File: config.mk
export PLATFORM = ihp-sg13g2
export DESIGN_NAME = serial_byte_queue
export DESIGN_NICKNAME = d
export VERILOG_FILES = /design/src/rtl/serial_queue_pkg.sv /design/src/rtl/byte_fifo.sv /design/src/rtl/serial_byte_queue.sv
export SDC_FILE = /design/constraint.sdc
export NUM_CORES = 1
export LEC_CHECK = 0
export BUFFER_PORTS_ARGS = -buffer_cell sg13g2_buf_4
export CORE_MARGIN = 18
export CORE_UTILIZATION = 39
export CTS_CLUSTER_SIZE = 6
export DETAILED_ROUTE_END_ITERATION = 12
export SKIP_LAST_GASP = 1
export SYNTH_ARGS = -nofsm -noshare
export SYNTH_HDL_FRONTEND = slang
export SYNTH_HIERARCHICAL = 1
export SYNTH_SLANG_ARGS = --single-unit
File: constraint.sdc
create_clock -name clock1M -period 4.05 [get_ports clock1M]
set_clock_uncertainty 0.15 [all_clocks]
set_input_delay 1.215 -clock clock1M [delete_from_list [all_inputs] [get_ports clock1M]]
set_output_delay 1.215 -clock clock1M [all_outputs]
set_load 0.05 [all_outputs]
File: src/rtl/serial_queue_pkg.sv
// Shared constants and types for the serial receive path and its byte queue.
package serial_queue_pkg;

   localparam int DATA_WIDTH = 8;
   localparam int DEPTH      = 8;
   localparam int PTR_W      = $clog2(DEPTH);
   localparam int CNT_W      = $clog2(DEPTH) + 1;
   localparam int BIT_CNT_W  = $clog2(DATA_WIDTH) + 1;

   typedef logic [DATA_WIDTH-1:0] byte_t;
   typedef logic [PTR_W-1:0]      ptr_t;
   typedef logic [CNT_W-1:0]      cnt_t;
   typedef logic [BIT_CNT_W-1:0]  bit_cnt_t;

   localparam cnt_t     FIFO_FULL_CNT = cnt_t'(DEPTH);
   localparam bit_cnt_t BITS_PER_BYTE = bit_cnt_t'(DATA_WIDTH);

endpackage

File: src/rtl/byte_fifo.sv
// Circular byte queue with an occupancy counter; a pop and a push in the
// same cycle are both honoured, so a full queue can accept while it drains.
module byte_fifo
   import serial_queue_pkg::*;
(
   input  logic  clk,
   input  logic  rst_n,
   input  logic  push,
   input  byte_t push_data,
   input  logic  pop,
   output byte_t pop_data,
   output logic  full,
   output logic  empty
);

   byte_t mem_q [DEPTH];
   ptr_t  wr_ptr_q, wr_ptr_d;
   ptr_t  rd_ptr_q, rd_ptr_d;
   cnt_t  count_q, count_d;
   logic  do_push, do_pop;

   assign full     = (count_q == FIFO_FULL_CNT);
   assign empty    = (count_q == '0);
   assign do_pop   = pop && !empty;
   assign do_push  = push && (!full || do_pop);
   assign pop_data = mem_q[rd_ptr_q];

   always_comb begin
      wr_ptr_d = wr_ptr_q;
      rd_ptr_d = rd_ptr_q;
      count_d  = count_q;
      if (do_push) wr_ptr_d = wr_ptr_q + ptr_t'(1);
      if (do_pop)  rd_ptr_d = rd_ptr_q + ptr_t'(1);
      case ({do_push, do_pop})
         2'b10:   count_d = count_q + cnt_t'(1);
         2'b01:   count_d = count_q - cnt_t'(1);
         default: count_d = count_q;
      endcase
   end

   always_ff @(posedge clk or negedge rst_n) begin
      if (!rst_n) begin
         wr_ptr_q <= '0;
         rd_ptr_q <= '0;
         count_q  <= '0;
      end else begin
         wr_ptr_q <= wr_ptr_d;
         rd_ptr_q <= rd_ptr_d;
         count_q  <= count_d;
      end
   end

   // NOTE: the storage array has no reset; the pointers and count alone
   // decide which entries are valid, so clearing them empties the queue.
   always_ff @(posedge clk) begin
      if (do_push) mem_q[wr_ptr_q] <= push_data;
   end

endmodule

File: src/rtl/serial_byte_queue.sv
// MSB-first bit deserializer feeding a byte queue; bytes are popped onto
// data_out by rising edges of dequeue_in.
module serial_byte_queue
   import serial_queue_pkg::*;
(
   input  logic                  clock1M,
   input  logic                  reset,
   input  logic                  data_in,
   input  logic                  write_in,
   input  logic                  dequeue_in,
   output logic [DATA_WIDTH-1:0] data_out,
   output logic                  status_out
);

   logic     data_in_q, data_in_d;
   logic     write_in_q, write_in_d, write_prev_q, write_prev_d;
   logic     dequeue_in_q, dequeue_in_d, dequeue_prev_q, dequeue_prev_d;
   byte_t    shift_q, shift_d;
   bit_cnt_t bit_cnt_q, bit_cnt_d;
   logic     pending_q, pending_d;
   byte_t    data_out_q, data_out_d;

   logic     write_ev, deq_ev, take_bit, push_accept, status;
   byte_t    fifo_pop_data;
   logic     fifo_full, fifo_empty;

   // A blocked byte may leave in the same cycle a pop frees its slot.
   assign write_ev    = write_in_q & ~write_prev_q;
   assign deq_ev      = dequeue_in_q & ~dequeue_prev_q;
   assign status      = ~(pending_q & fifo_full);
   assign push_accept = pending_q & (~fifo_full | deq_ev);
   assign take_bit    = write_ev & status;

   // NOTE: every always_comb output gets its default first, so no path
   // leaves a signal unassigned and no latch is inferred.
   always_comb begin
      data_in_d      = data_in;
      write_in_d     = write_in;
      write_prev_d   = write_in_q;
      dequeue_in_d   = dequeue_in;
      dequeue_prev_d = dequeue_in_q;
      shift_d        = shift_q;
      bit_cnt_d      = bit_cnt_q;
      pending_d      = pending_q;
      data_out_d     = data_out_q;

      if (push_accept) begin
         bit_cnt_d = '0;
         pending_d = 1'b0;
      end
      if (take_bit) begin
         shift_d   = {shift_q[DATA_WIDTH-2:0], data_in_q};
         bit_cnt_d = bit_cnt_d + bit_cnt_t'(1);
         pending_d = (bit_cnt_d == BITS_PER_BYTE);
      end
      if (deq_ev && !fifo_empty) data_out_d = fifo_pop_data;
   end

   // NOTE: state registers use non-blocking assignments so every flop
   // samples pre-edge values regardless of block ordering.
   always_ff @(posedge clock1M or negedge reset) begin
      if (!reset) begin
         data_in_q      <= 1'b0;
         write_in_q     <= 1'b0;
         write_prev_q   <= 1'b0;
         dequeue_in_q   <= 1'b0;
         dequeue_prev_q <= 1'b0;
         shift_q        <= '0;
         bit_cnt_q      <= '0;
         pending_q      <= 1'b0;
         data_out_q     <= '0;
      end else begin
         data_in_q      <= data_in_d;
         write_in_q     <= write_in_d;
         write_prev_q   <= write_prev_d;
         dequeue_in_q   <= dequeue_in_d;
         dequeue_prev_q <= dequeue_prev_d;
         shift_q        <= shift_d;
         bit_cnt_q      <= bit_cnt_d;
         pending_q      <= pending_d;
         data_out_q     <= data_out_d;
      end
   end

   byte_fifo u_fifo (
      .clk       (clock1M),
      .rst_n     (reset),
      .push      (push_accept),
      .push_data (shift_q),
      .pop       (deq_ev),
      .pop_data  (fifo_pop_data),
      .full      (fifo_full),
      .empty     (fifo_empty)
   );

   assign data_out   = data_out_q;
   assign status_out = status;

endmodule

==> results of run 1 <==
placed cells by master (no fill, tap or decap), types with 2 or more instances in the layout:
| cell type | count |
|---|---|
| dfrbpq_1 | 100 |
| mux2_1 | 92 |
| tiehi | 64 |
| buf_1 | 28 |
| buf_16 | 16 |
| mux4_1 | 16 |
| inv_1 | 14 |
| buf_4 | 13 |
| nand2b_1 | 8 |
| nor2_1 | 8 |
| nand3_1 | 7 |
| xnor2_1 | 7 |
| nand4_1 | 7 |
| a21oi_1 | 6 |
| nand2_1 | 6 |
| o21ai_1 | 6 |
| nor4_1 | 5 |
| nor3_1 | 4 |
| nor2b_1 | 4 |
| a22oi_1 | 4 |
| nor2b_2 | 2 |
| and2_1 | 2 |
| or3_1 | 2 |
flip-flops by register name, indices dropped and copies added, names as in the netlist:
signal / cells
pending_q: 1
u_fifo/mem_q: 64
u_fifo/wr_ptr_q: 3
dequeue_in_q: 1
dequeue_prev_q: 1
shift_q: 8
data_in_q: 1
data_out: 8
write_prev_q: 1
u_fifo/rd_ptr_q: 3
bit_cnt_q: 4
write_in_q: 1
u_fifo/count_q: 4
stage by stage:
stage               total power, W  utilization  hold WS, ns
floorplan                  0.00195            -       0.0521
global placement           0.00204        0.425       0.0567
detailed placement         0.00205        0.425       0.0568
CTS                        0.00295        0.463       0.0641
global route               0.00303        0.463       0.0736
finish                     0.00294        0.463       0.0637
how the worst max path moves through the flow:
stage	endpoint	cells after the start	startpoint	slack, ns
2_1_floorplan	status_out	5	u_fifo/count_q[2]	2.00
3_3_place_gp	data_out[5]	3	reset	1.94
3_5_place_dp	status_out	5	u_fifo/count_q[1]	1.91
4_1_cts	status_out	5	u_fifo/count_q[1]	1.60
5_1_grt	status_out	5	u_fifo/count_q[1]	1.53
6_report	status_out	5	u_fifo/count_q[1]	1.60
routing by layer:
layer	vias to the layer above	GRT usage
Metal1	1408	-
Metal2	1188	0.126
Metal3	45	0.0888
Metal4	0	0.000808
Metal5	-	0
final cells by class:
class	instances	area [um2]
Clock inverter	12	65.3
Timing Repair Buffer	41	392
Multi-Input combinational cell	194	3150
Clock buffer	17	749
Inverter	4	29.0
Fill cell	1168	11300
Tie cell	64	464
Sequential cell	100	4900
power by group through the flow:
stage                     Clock, W  Combinational [W]  Sequential [W]
after floorplan                  0           0.000401         0.00155
after global placement           0           0.000493         0.00155
after detailed placement         0           0.000495         0.00155
after CTS                 0.000914           0.000498         0.00154
after global routing      0.000948           0.000534         0.00155
final                     0.000897           0.000500         0.00154
cells by family after synthesis:
group,after synthesis
simple gates,62
xor+xnor,8
compound gates,16
buf+inv,25
mux,108
flops,100
other cells,1
==> metrics.cfg, run 1 <==
[pwr]
power.internal_w=0.00237
peakVddDrop_v=0.00316
sequentialPowerShare=0.524
p_leak_nw=771
combPwrFrac=0.170
p_per_area_nw_per_um2=301
p_sw_w=0.000568
clock_power_share=0.305
p_sw_frac=0.193

[global_routing]
grt_usage=0.0529
grt-ovfl-total=0
antenna_found_initial=0
grt_start_max_net_pins=17
grt_pass1_vias=2962
grt_pass1_wl_um=19800

[synth]
synthMuxAreaShare=0.272
yosysTopAreaCell=dfrbpq_1
syn_avg_cell_area_um2=26.2
synth-simple-area-share=0.0713
ys_warn_count=4
syn_area_um2=8390
seq_area_frac_synth=0.584
synthDistinctLibCells=34
synth_area_leaders=dfrbpq_1 58%, mux2_1 20%, mux4_1 7.3%, buf_8 1.7%, buf_4 1.4%
synth_top_area_share=0.584
syn_inst=320
ys.flop_type=dfrbpq_1
synth_xor_area_frac=0.0138
synth_seq_cells=100
synth_most_common_cell=dfrbpq_1
synth_comb_area_leader=multiplexers
netlist_top_cells_count=100 x dfrbpq_1, 92 x mux2_1, 16 x mux4_1
synth_compound_area_frac=0.0181

[setup_path]
crit_buf_inv=2
slowest_delay_ns=0.22
crit_slowest_cell=dfrbpq_1
r2r_cells=7
r2r-start=u_fifo/count_q[1]
path_class=flop to primary output
startpoint_type=flop
arrival_ns=1.09
path_max_fanout=6
critPathRequiredTime_ns=2.68
r2r-end=u_fifo/mem_q[6][1]
regToRegSetupSlack_ns=1.94
endpoint_kind=primary output
crit_family=simple AND/OR/NAND/NOR gates
worstPathCellList=nor3_2, and2_1, and2_2, inv_4, buf_4

[timing]
hold_viol=0
drv_fanout=1
max_freq_ghz=0.408
tightestPinTransition_ns=0.914
fin_tns_setup_ns=0
fin_crit_sh=0.605
rsz0062_at_grt=no
fin_ws_ns=1.60
setup_viol=0
slew_headroom=0.636
drv_slew=0
min_period_ns=2.45

[route]
post_drt_wl_per_cell_um=28.5
drt_iter0_drc=128
maxUsedRoutingLayer=Metal4
drt_pass1_iterations=4
vias=2641
detail-route-antenna-nets=0
drc=0
routedLengthmetal2_um=6460
wl_metal4_um=236
finalWirelength_um=12300
wl_metal3_um=5600
via_per_inst=6.11

[floorplanning]
die_area_um2=33400
fp.coreArea_um2=21000
num_rows=38
initial_utilization=0.399
num_io_pins=14
tap_cells=0
die_h_um=183
die_w_um=183

[job]
drv_cap=0

[worst_hold_path]
hp-start=write_in_q
hold_depth=0
hold_path.class=flop to flop
min_to=write_prev_q

[clock_tree]
cts_setup_buffers=0
cts_buffers=17
cts.path.max_buffers=2
cts.repair.resized=0
h-tree-depth=4
cts_root_buffer=buf_8
clk_pin_slew_ns=0.03
tritoncts=done
cts_sinks=100
clk_latency_ns=0.29
hold_buffers=0

[placement]
place_area_um2=8930
pre_cts_slack_ns=1.91
dpl.hpwl_um=8490
place.gp.congestion=0.463
portBuffers=13
post-place-cells=403

[finish]
n_antenna_cell=0
fin_cells=432
fin_nets=427
syn_to_final_growth_pct=16.1
final_layout_size_suffix_gt1_frac=0.0903
design_area_um2=9750

[outcome]
violations=fanout limit
status=complete, but fails checks

(Power assumes the default switching activity.)
==> inputs of run 2 (changes only) <==
==> constraint.sdc (replaced) <==
create_clock -name clock1M -period 2.47 [get_ports clock1M]
set_clock_uncertainty 0.15 [all_clocks]
set_input_delay 0.741 -clock clock1M [delete_from_list [all_inputs] [get_ports clock1M]]
set_output_delay 0.741 -clock clock1M [all_outputs]
set_load 0.05 [all_outputs]
==> metrics.cfg, run 2 (synthesized netlist as in run 1, its figures left out) <==
[finish]
design_area_um2=9750  ; about the same
mostFrequentLayoutCells=100 x dfrbpq_1, 92 x mux2_1, 64 x tiehi
final_layout_size_suffix_gt1_frac=0.0926  ; +0.00231
final_common_cell=dfrbpq_1
largest_register_ffs=64  ; unchanged
fin_nets=427  ; unchanged
max_flop_register=u_fifo/mem_q
syn_to_final_growth_pct=16.1  ; about the same
fin_cells=432  ; unchanged
n_antenna_cell=0  ; unchanged

[floorplanning]
num_io_pins=14  ; unchanged
initial_utilization=0.399  ; unchanged
num_rows=38  ; unchanged
fp.coreArea_um2=21000  ; unchanged
tap_cells=0  ; unchanged
die_area_um2=33400  ; unchanged
die_h_um=183  ; unchanged
die_w_um=183  ; unchanged

[route]
vias=2633  ; -0.30%
drc=0  ; unchanged
via_per_inst=6.09  ; -0.30%
post_drt_wl_per_cell_um=28.7  ; +0.90%
drt_pass1_iterations=4  ; unchanged
finalWirelength_um=12400  ; +0.90%
detail-route-antenna-nets=0  ; unchanged
drt_iter0_drc=113  ; -12%

[worst_hold_path]
min_to=write_prev_q
hold_path.class=flop to flop
hold_depth=0  ; unchanged
hp-start=write_in_q

[global_routing]
grt_pass1_vias=2897  ; -2.2%
grt_usage=0.0530  ; +0.0000882
grt_pass1_wl_um=19700  ; -0.55%
antenna_found_initial=0  ; unchanged
grt-ovfl-total=0  ; unchanged
grt_start_max_net_pins=17  ; unchanged

[clock_tree]
cts_setup_buffers=0  ; unchanged
cts_root_buffer=buf_8
clk_pin_slew_ns=0.03  ; about the same
hold_buffers=0  ; unchanged
cts.repair.resized=0  ; unchanged
clk_latency_ns=0.29  ; about the same
cts_sinks=100  ; unchanged
h-tree-depth=4  ; unchanged
tritoncts=done
cts.path.max_buffers=2  ; unchanged
cts_buffers=17  ; unchanged

[timing]
rsz0062_at_grt=no
drv_fanout=1  ; unchanged
max_freq_ghz=0.490
drv_slew=0  ; unchanged
slew_headroom=0.627  ; -0.00909
fin_tns_setup_ns=0  ; unchanged
min_period_ns=2.04
hold_viol=0  ; unchanged
tightestPinTransition_ns=0.936  ; +0.0228 ns
setup_viol=0  ; unchanged
fin_crit_sh=0.827

[pwr]
p_leak_nw=767  ; -0.45%
peakVddDrop_v=0.00297  ; -6.2%
p_per_area_nw_per_um2=492  ; +63%

[placement]
dpl.hpwl_um=8580  ; +1.1%
place.gp.congestion=0.458  ; -1.1%
place_area_um2=8930  ; about the same
portBuffers=13  ; unchanged
post-place-cells=403  ; unchanged

[setup_path]
startpoint_type=flop
path_class=flop to flop
critPathRequiredTime_ns=2.49  ; -0.19 ns
regToRegSetupSlack_ns=0.43  ; -1.51 ns
endpoint_kind=flop
crit_slowest_cell=nand4_1
r2r-start=u_fifo/count_q[0]
slowest_delay_ns=0.83  ; +0.61 ns
arrival_ns=2.06  ; +0.97 ns
path_max_fanout=8  ; +2
worstPathCellList=nor3_2, and2_1, a21oi_1, nand4_1, mux2_1
r2r-end=u_fifo/mem_q[3][1]
r2r_cells=5  ; -2

[outcome]
status=complete, but fails checks
violations=fanout limit

[job]
drv_cap=0  ; unchanged

==> run 2: cell count changes in the layout (fill, tap and decap cells not counted) <==
cell | previous run | this run
buf_2 | 0 | 1
buf_1 | 28 | 27
==> run 2: how the worst max path moves through the flow <==
stage                            from                  to  slack (ns)  cells past startpoint
finish              u_fifo/count_q[0]  u_fifo/mem_q[3][1]        0.43                      5
global route        u_fifo/count_q[0]  u_fifo/mem_q[3][3]        0.25                      5
CTS                 u_fifo/count_q[0]  u_fifo/mem_q[3][3]        0.42                      5
detailed placement  u_fifo/count_q[0]  u_fifo/mem_q[3][7]        0.44                      5
global placement    u_fifo/count_q[0]  u_fifo/mem_q[2][1]        0.50                      6
floorplan           u_fifo/count_q[2]          status_out        0.90                      5
==> run 2: cell type report <==
type / instances / area [um2]
fillers: 1164 / 11300
flip-flops and latches: 100 / 4900
multi-input cells: 194 / 3150
clock buffers: 17 / 749
tie cells: 64 / 464
repair buffers: 41 / 394
clock inverters: 12 / 65.3
inverters: 4 / 29.0
==> run 2: metal layers <==
metal | wire [um] | track usage | vias to the layer above
Metal5 | 0 | 0 | -
Metal4 | 134 | 0 | 0
Metal3 | 5630 | 0.0889 | 29
Metal2 | 6640 | 0.127 | 1187
Metal1 | - | - | 1417
==> run 2: critical path: cells and delay by family, from the launching register on <==
kind | cells | cell delay, ns
AO/OA/AOI/OAI | 1 | 0.22
flip-flops | 1 | 0.24
multiplexers | 1 | 0.28
AND/OR/NAND/NOR | 3 | 1.03
==> run 2: metrics by stage <==
stage                     setup slack (ns)  utilization  hold slack [ns]  total power [W]
after detailed placement             0.436        0.425           0.0646          0.00336
after floorplan                      0.898            -           0.0521          0.00320
after CTS                            0.424        0.464           0.0738          0.00483
final                                0.428        0.464           0.0700          0.00480
after global placement               0.504        0.425           0.0609          0.00334
after global routing                 0.251        0.464           0.0792          0.00497
==> run 2: where the power goes <==
| part | switching [W] | internal, W |
|---|---|---|
| registers | 0.000120 | 0.00242 |
| logic | 0.000313 | 0.000481 |
| clock network | 0.000483 | 0.000983 |
==> inputs of run 3 (changes only) <==
--- a/config.mk
+++ b/config.mk
@@ -5,6 +5,7 @@
 export SDC_FILE = /design/constraint.sdc
 export NUM_CORES = 1
 export LEC_CHECK = 0
+export ABC_AREA = 1
 export BUFFER_PORTS_ARGS = -buffer_cell sg13g2_buf_4
 export CORE_MARGIN = 18
 export CORE_UTILIZATION = 39
==> constraint.sdc (replaced) <==
create_clock -name clock1M -period 1.7 [get_ports clock1M]
set_clock_uncertainty 0.15 [all_clocks]
set_input_delay 0.51 -clock clock1M [delete_from_list [all_inputs] [get_ports clock1M]]
set_output_delay 0.51 -clock clock1M [all_outputs]
set_load 0.05 [all_outputs]
==> metrics.cfg, run 3 <==
[pwr]
p_leak_nw=739  ; -3.7%
p_per_area_nw_per_um2=850  ; +73%
peakVddDrop_v=0.0200  ; +570%

[clock_tree]
cts_sinks=100  ; unchanged
clk_latency_ns=0.30  ; about the same
clk_pin_slew_ns=0.03  ; about the same
hold_buffers=0  ; unchanged
h-tree-depth=4  ; unchanged
cts_buffers=17  ; unchanged
cts_root_buffer=buf_8
tritoncts=done
cts.path.max_buffers=2  ; unchanged

[timing]
slew_headroom=0.859  ; +0.232
drv_slew=0  ; unchanged
setup_viol=0  ; unchanged
drv_fanout=1  ; unchanged
min_period_ns=1.57  ; -0.473 ns
hold_viol=0  ; unchanged
fin_ws_ns=0.131  ; -0.297 ns
fin_crit_sh=0.923  ; +0.0962
tightestPinTransition_ns=0.354  ; -0.582 ns
max_freq_ghz=0.637  ; +30%

[worst_hold_path]
hold_path.class=flop to flop

[finish]
final_util=0.477  ; +0.0131
n_antenna_cell=0  ; unchanged
max_flop_register=u_fifo/mem_q
largest_register_ffs=64  ; unchanged
fin_nets=598  ; +40%
syn_to_final_growth_pct=20.0
final_common_cell=nand2_1
mostFrequentLayoutCells=153 x nand2_1, 99 x dfrbpq_1, 64 x tiehi
fin_cells=603  ; +40%
final_layout_size_suffix_gt1_frac=0.0995  ; +0.00691

[floorplanning]
num_io_pins=14  ; unchanged
initial_utilization=0.397  ; -0.00187
die_h_um=182  ; -0.58%
num_rows=38  ; unchanged
die_area_um2=33000  ; -1.2%
tap_cells=0  ; unchanged
fp.coreArea_um2=20800  ; -0.98%
die_w_um=182  ; -0.58%

[route]
drt_pass1_iterations=4  ; unchanged
vias=3400  ; +29%
drt_iter0_drc=136  ; +20%
detail-route-antenna-nets=0  ; unchanged
drc=0  ; unchanged
finalWirelength_um=13800  ; +12%
via_per_inst=5.64  ; -7.5%
post_drt_wl_per_cell_um=23.0  ; -20%

[synth]
yosysTopAreaCell=dfrbpq_1
syn_area_um2=8270  ; -1.4%
ys.flop_type=dfrbpq_1
synth_area_leaders=dfrbpq_1 59%, nand2_1 13%, o21ai_1 4.7%, mux2_1 4.6%, inv_1 2.2%
synth_most_common_cell=nand2_1
seq_area_frac_synth=0.592  ; +0.00859
synth_top_area_share=0.592  ; +0.00859
synthDistinctLibCells=29  ; -15%
synth_seq_cells=100  ; unchanged
syn_inst=479  ; +50%
syn_avg_cell_area_um2=17.3  ; -34%
netlist_top_cells_count=153 x nand2_1, 100 x dfrbpq_1, 43 x o21ai_1, 34 x inv_1, 21 x mux2_1
ys_warn_count=4  ; unchanged

[global_routing]
antenna_found_initial=0  ; unchanged
grt_usage=0.0595  ; +0.00656
grt_pass1_vias=3489  ; +20%
grt_start_max_net_pins=17  ; unchanged
grt-ovfl-total=0  ; unchanged
grt_pass1_wl_um=22300  ; +13%

[setup_path]
crit_buf_inv=2  ; +2
crit_family=simple AND/OR/NAND/NOR gates
path_max_fanout=8  ; unchanged
endpoint_kind=flop
critPathRequiredTime_ns=1.71  ; -0.78 ns
path_class=flop to flop
worstPathCellList=nor2_2, and2_1, nand2_1, nand2_1, inv_1, nand2_2, nor2_2, nand3_1, buf_1, o21ai_1
crit_slowest_cell=dfrbpq_1
startpoint_type=flop
slowest_delay_ns=0.25  ; -0.58 ns
arrival_ns=1.58  ; -0.48 ns

[placement]
post-place-cells=567  ; +41%
dpl.hpwl_um=10400  ; +22%
place.gp.congestion=0.465  ; +1.4%
portBuffers=13  ; unchanged
pre_cts_slack_ns=0.0450  ; -0.391 ns

[job]
drv_cap=0  ; unchanged

[outcome]
violations=fanout limit
status=complete, but fails checks

==> run 3: cell types whose count changed in the layout (fill, tap and decap cells not counted), sizes merged, moves of 11 or more <==
cell / change
mux4: -16
a21oi: +11
mux2: -71
o21ai: +37
inv: +36
buf: +11
nand2: +148
==> run 3: what timing repair did <==
action,CTS,global route
endpoints found under the setup margin,0,65
setup buffers,0,7
resized for setup,0,7
==> run 3: through the flow <==
step	power (W)	hold slack, ns	instance area, um2	TNS (ns)
floorplan	0.00573	0.0432	8730	0
global route	0.00884	0.0639	9920	-0.127
detailed placement	0.00631	0.0527	9020	0
CTS	0.00847	0.0606	9830	0
global placement	0.00627	0.0508	9020	0
finish	0.00843	0.0585	9920	0
==> run 3: routing by layer <==
layer / global-route usage / wire (um) / vias up
Metal4: 0 / 222 / 0
Metal1: - / - / 1834
Metal2: 0.149 / 7410 / 1524
Metal3: 0.0950 / 6210 / 42
Metal5: 0 / 0 / -
==> run 3: layout make-up <==
cell class | instances | area, um2
flip-flops and latches | 100 | 4900
multi-input cells | 318 | 2950
clock inverters | 12 | 65.3
tie cells | 64 | 464
inverters | 40 | 247
fillers | 1187 | 10900
clock buffers | 17 | 749
repair buffers | 52 | 543
==> run 3: worst reg2reg max path, stage by stage, from the launching register on <==
cell      delay, ns
dfrbpq_1       0.25
nor2_2         0.07
and2_1         0.09
nand2_1        0.04
nand2_1        0.06
inv_1          0.10
nand2_2        0.10
nor2_2         0.12
nand3_1        0.17
buf_1          0.18
o21ai_1        0.12
==> run 3: power breakdown <==
| group | internal, W | switching, W |
|---|---|---|
| registers | 0.00424 | 0.000416 |
| logic | 0.000669 | 0.000976 |
| clock network | 0.00143 | 0.000703 |
==> run 3: cell families (layout without fill, tap and decap cells) <==
logic type / Yosys count / after routing / share of synthesized area
multiplexers: 21 / 21 / 0.0461
XOR/XNOR: 7 / 7 / 0.0123
flip-flops: 100 / 100 / 0.592
AO/OA/AOI/OAI: 82 / 82 / 0.0995
buffers and inverters: 60 / 121 / 0.0498
other: 1 / 64 / 0.000877
AND/OR/NAND/NOR: 208 / 208 / 0.199
==> run 3: final timing paths <==
check                      cells after the start  slack, ns            endpoint              start
setup / recovery                              10       0.13  u_fifo/mem_q[3][4]  u_fifo/count_q[0]
hold / removal                                 0       0.06        write_prev_q         write_in_q
setup reg to reg                              10       0.13  u_fifo/mem_q[3][4]  u_fifo/count_q[0]
hold reg to reg                                0       0.06        write_prev_q         write_in_q
max in group asynchronous                      2       0.83   u_fifo/count_q[0]              reset
min in group asynchronous                      1       0.27  u_fifo/rd_ptr_q[2]              reset
